## config.mk

```make
export PLATFORM = ihp-sg13g2
export DESIGN_NAME = softmax_max_stage
export DESIGN_NICKNAME = d
export VERILOG_FILES = /design/src/rtl/softmax_max_stage.sv
export SDC_FILE = /design/constraint.sdc
export NUM_CORES = 1
export LEC_CHECK = 0
export BUFFER_PORTS_ARGS = -buffer_cell sg13g2_buf_2
export CORE_ASPECT_RATIO = 1.4
export CORE_MARGIN = 25
export CORE_UTILIZATION = 55
export DETAILED_ROUTE_END_ITERATION = 10
export PLACE_DENSITY = 0.89
export RECOVER_POWER = 25
export SYNTH_ARGS = -nofsm -noshare
export SYNTH_HDL_FRONTEND = slang
export SYNTH_SLANG_ARGS = --single-unit
```

## constraint.sdc

```tcl
create_clock -name clk -period 1.5 [get_ports clk]
set_input_delay 0.15 -clock clk [delete_from_list [all_inputs] [get_ports clk]]
set_output_delay 0.15 -clock clk [all_outputs]
set_load 0.01 [all_outputs]
```

## src/rtl/softmax_max_stage.sv

```systemverilog
// Softmax max stage: buffers one logit vector while tracking its maximum,
// then replays every element in order paired with that maximum.
module softmax_max_stage #(
    parameter int VEC_LEN = 10,
    parameter int CNT_W   = 4
) (
    input  logic        clk,
    input  logic        areset,
    input  logic        in_valid,
    output logic        in_ready,
    input  logic [31:0] in_data,
    output logic        out_valid,
    input  logic        out_ready,
    output logic [31:0] out_data,
    output logic [31:0] out_max,
    output logic        out_last,
    output logic        busy
);

    typedef enum logic {LOAD, EMIT} state_t;

    localparam logic [CNT_W-1:0] LAST_IDX = CNT_W'(VEC_LEN - 1);

    state_t           state, state_nxt;
    logic [CNT_W-1:0] wr_cnt, rd_cnt;
    logic [31:0]      max_q;
    logic [31:0]      mem [VEC_LEN];
    logic             in_hs, out_hs, wr_last, rd_last, take_max;

    // Maps IEEE-754 bit patterns onto an unsigned key with the same ordering.
    function automatic logic [31:0] key(input logic [31:0] x);
        return x[31] ? ~x : (x ^ 32'h8000_0000);
    endfunction

    always_comb begin
        in_ready  = (state == LOAD);
        out_valid = (state == EMIT);
        busy      = out_valid;
        in_hs     = in_valid & in_ready;
        out_hs    = out_valid & out_ready;
        wr_last   = (wr_cnt == LAST_IDX);
        rd_last   = (rd_cnt == LAST_IDX);
        out_last  = out_valid & rd_last;
        out_data  = mem[rd_cnt];
        out_max   = max_q;
        // Strictly greater keeps the first of equal maxima.
        take_max  = (wr_cnt == '0) || (key(in_data) > key(max_q));
    end

    always_comb begin
        state_nxt = state;
        case (state)
            LOAD:    if (in_hs && wr_last)   state_nxt = EMIT;
            EMIT:    if (out_hs && rd_last)  state_nxt = LOAD;
            default: state_nxt = LOAD;
        endcase
    end

    always_ff @(posedge clk or negedge areset) begin
        if (!areset) begin
            state  <= LOAD;
            wr_cnt <= '0;
            rd_cnt <= '0;
            max_q  <= '0;
        end else begin
            state <= state_nxt;
            if (in_hs) begin
                wr_cnt <= wr_last ? '0 : wr_cnt + 1'b1;
                if (take_max) max_q <= in_data;
            end
            if (out_hs) rd_cnt <= rd_last ? '0 : rd_cnt + 1'b1;
        end
    end

    // Vector storage carries no reset; contents are always rewritten before replay.
    always_ff @(posedge clk) begin
        if (in_hs) mem[wr_cnt] <= in_data;
    end

endmodule

```

==> results.py <==
metrics = {
    "power_and_ir_drop": {
        "internal_power_mw": 34.3,
        "power.clock.fraction_pct": 18.5,
        "static_power_due_to_leakage_nw": 1440,
        "peakVddDrop_uv": 16300,
        "seq_power_share_pct": 46.2,
        "share_comb_of_total_power_pct": 35.3,
        "net-switching-power_mw": 11.8,
        "sw_frac_of_total_pct": 25.6,
        "power_density_mw_per_mm2": 1120,
    },
    "floorplan": {
        "die-height_microns": 336,
        "starting_density_pct": 55.7,
        "die_w_microns": 255,
        "die_area_sq_mm": 0.0857,
        "core_region_area_sq_mm": 0.0578,
        "floorplan.rows": 75,
        "ios": 104,
        "floorplan.tapcells": 0,
    },
    "status": {
        "violations_in_the_final_reports": "setup timing",
        "run_status": "finished, violations left",
    },
    "clocking": {
        "clock_sinks": 361,
        "tritoncts.num_buffers": 55,
        "clock_path_buffers": 3,
        "worst_setup_hold_path_clk_slew_ns": 0.03,
        "clk_latency_ns": 0.28,
        "root_buffer": "sg13g2_buf_16",
        "htreeDepth": 3,
        "cts_tree": "built",
    },
    "routing": {
        "detailedRoute.firstIterationViolations": 994,
        "first_pass_iters": 5,
        "route.detailed.wl_per_inst_microns": 37.0,
        "routed_wirelength_microns": 74300,
        "via_count": 13200,
        "ant_nets": 0,
        "drc_errors": 0,
        "vias_per_cell": 6.56,
    },
    "run": {
        "cap_violations": 0,
    },
    "synthesis": {
        "synth_top_area_share_pct": 54.9,
        "synthCells": 1341,
        "synth.yosys.warnings": 1,
        "avgSynthCellArea_sq_um": 24.0,
        "synth-seq-area-share_pct": 54.9,
        "ys_ff_latch": 361,
        "synth_top_cell_by_area": "sg13g2_dfrbpq_1",
        "distinct_cell_type_count_of_the_synthesized_netlist": 35,
        "ys.flop_type": "sg13g2_dfrbpq_1",
        "syn-cell-area_sq_mm": 0.0322,
        "synth_top_cells_by_area": "sg13g2_dfrbpq_1 55%, sg13g2_mux2_1 21%, sg13g2_mux4_1 7.7%",
    },
    "finish": {
        "area_delta_synth_final_pct": 27.9,
        "fillCellCount": 2156,
        "layout.nets": 2040,
        "most_frequent_cells_in_the_layout": "366 x sg13g2_mux2_1, 360 x sg13g2_dfrbpq_1, 320 x sg13g2_tiehi",
        "final_layout_size_suffix_gt1_share_pct": 15.9,
        "mostFrequentLayoutCell": "sg13g2_mux2_1",
        "diodes": 0,
        "area_of_the_multi_input_gates_sq_mm": 0.0134,
        "layout.area.seq_sq_mm": 0.0177,
    },
    "placement": {
        "dpl_worst_slack_ns": -0.555,
        "dp_hpwl_microns": 50600,
        "place.gp.congestion": 0.499,
        "port_buffer_count": 103,
    },
    "critical_path": {
        "rr_endpoint": "out_max[20]",
        "critPathLaunchType": "register",
        "r2r_setup_slack_ns": -0.42,
        "crit_type": "reg2reg",
        "worst-path-max-fanout": 8,
        "crit_required_ns": 1.65,
        "reg2reg_depth": 12,
        "timing.critical_path.to_type": "register",
        "worstPathArrival_ns": 2.07,
        "reg_to_reg_start": "out_max[31]",
    },
    "global_routing": {
        "track_usage_pct": 10.8,
        "grt_pass1_vias": 12900,
        "largest_net_degree_at_the_start_of_global_routing": 9,
        "antenna_found_initial": 0,
        "global_route.overflow_total": 0,
        "grt_first_pass_wirelength_microns": 104000,
    },
    "timing": {
        "fin_skew_ns": 0.00887,
        "final-hold-violation-count": 0,
        "max_freq_ghz": 0.520,
        "final.setup.tns_ns": -13.91,
        "report.final.setup_viol": 56,
        "drv_fanout": 0,
        "period_share_pct": 128,
        "max_slew.worst_pin.slew_ns": 0.340,
        "grt_setup_unrepaired": "true",
        "fin_crit_ns": 1.92,
        "slew_viols_final": 0,
        "max-slew-margin-rel_pct": 86.5,
        "finalWorstSetupSlack_ns": -0.422,
    },
    "hold_path": {
        "tightest_hold_check_type": "in2reg",
        "holdPathEnd": "rd_cnt[0]",
        "min_from": "out_ready",
        "min_delay_path_depth": 3,
    },
}
## logic make-up (layout without fill, tap and decap cells)
family                    Yosys count  in the layout  synth area share, %
AOI/OAI and AO/OA                 137            137                 4.08
xor gates and xnor gates           85             85                 3.83
buffers and inverters             155            501                 4.29
DFF                               361            361                 54.9
muxes                             431            431                 28.3
other                               1            320               0.0225
and+or+nand+nor                   171            171                 4.65
## cell type report
| cell class | instances | area share, % |
|---|---|---|
| Sequential cell | 361 | 42.9 |
| Multi-Input combinational cell | 824 | 32.6 |
| Timing Repair Buffer | 431 | 12.4 |
| Clock buffer | 58 | 6.38 |
| Tie cell | 320 | 5.63 |
| Inverter | 11 | 0.150 |
| Clock inverter | 1 | 0.0132 |
## sequential cells by signal, summed over array words and instances (netlist names)
| name | flops |
|---|---|
| mem | 320 |
| busy | 1 |
| wr_cnt | 4 |
| rd_cnt | 4 |
| out_max | 32 |
## what timing repair did
action	CTS	global route
endpoints found under the setup margin	64	70
hold buffers	0	1
endpoints found under the hold margin	0	1
gates cloned	0	0
pin swaps	0	18
gates resized for setup	58	76
setup buffers	14	19
## cells in the mapped netlist, drive strengths merged (2+ instances only)
cell,n
nand4,5
and2,3
a21o,5
nor3,8
inv,11
xnor2,46
o21ai,70
dfrbpq,361
nor2b,3
mux2,366
buf,144
nand3b,3
xor2,39
a22oi,18
mux4,65
a21oi,41
nor2,46
nand3,8
nor4,3
and4,2
or4,2
a221oi,3
nand2,34
nand2b,41
or2,11
## power by group through the flow
stage | clock network (mW) | logic, mW | registers [mW]
2_1_floorplan | 0 | 9.69 | 20.5
3_3_place_gp | 0 | 13.5 | 20.9
3_5_place_dp | 0 | 13.9 | 21.2
4_1_cts | 8.47 | 15.0 | 21.2
5_1_grt | 8.83 | 17.3 | 21.6
6_report | 8.51 | 16.3 | 21.3
## routing by layer
metal | vias to the layer above | wire [microns] | track usage, %
Metal1 | 6138 | - | -
Metal2 | 6332 | 41400 | 30.1
Metal3 | 696 | 26800 | 14.0
Metal4 | 2 | 6040 | 1.01
Metal5 | - | 15 | 0
## through the flow
stage	cells	area [sq um]	power, mW	hold slack [ns]	util (%)
2_1_floorplan	1660	34600	30.2	0.247	-
3_3_place_gp	1915	37200	34.4	0.272	64.4
3_5_place_dp	1917	37200	35.1	0.276	64.4
4_1_cts	1990	40500	44.6	0.0236	70.1
5_1_grt	2006	41200	47.7	0.0721	71.3
6_report	2006	41200	46.1	0.0982	71.3
## worst max-delay path: stages (launching register included)
cell and delay, ns:
sg13g2_dfrbpq_2 0.23, sg13g2_buf_8 0.11, sg13g2_xor2_1 0.13, sg13g2_a22oi_1 0.14, sg13g2_nand4_1 0.18, sg13g2_or4_1 0.28
sg13g2_nor4_2 0.14, sg13g2_a21oi_1 0.09, sg13g2_o21ai_1 0.05, sg13g2_buf_2 0.11, sg13g2_buf_8 0.09, sg13g2_buf_16 0.08
sg13g2_mux2_1 0.17
## worst max path at each step
stage,endpoint,from
floorplan,out_max[30],out_max[31]
global placement,out_max[18],in_data[31]
detailed placement,out_max[20],in_data[31]
CTS,out_max[20],out_max[31]
global route,out_max[20],out_max[31]
finish,out_max[20],out_max[31]
Power figures use the tool's default switching activity.
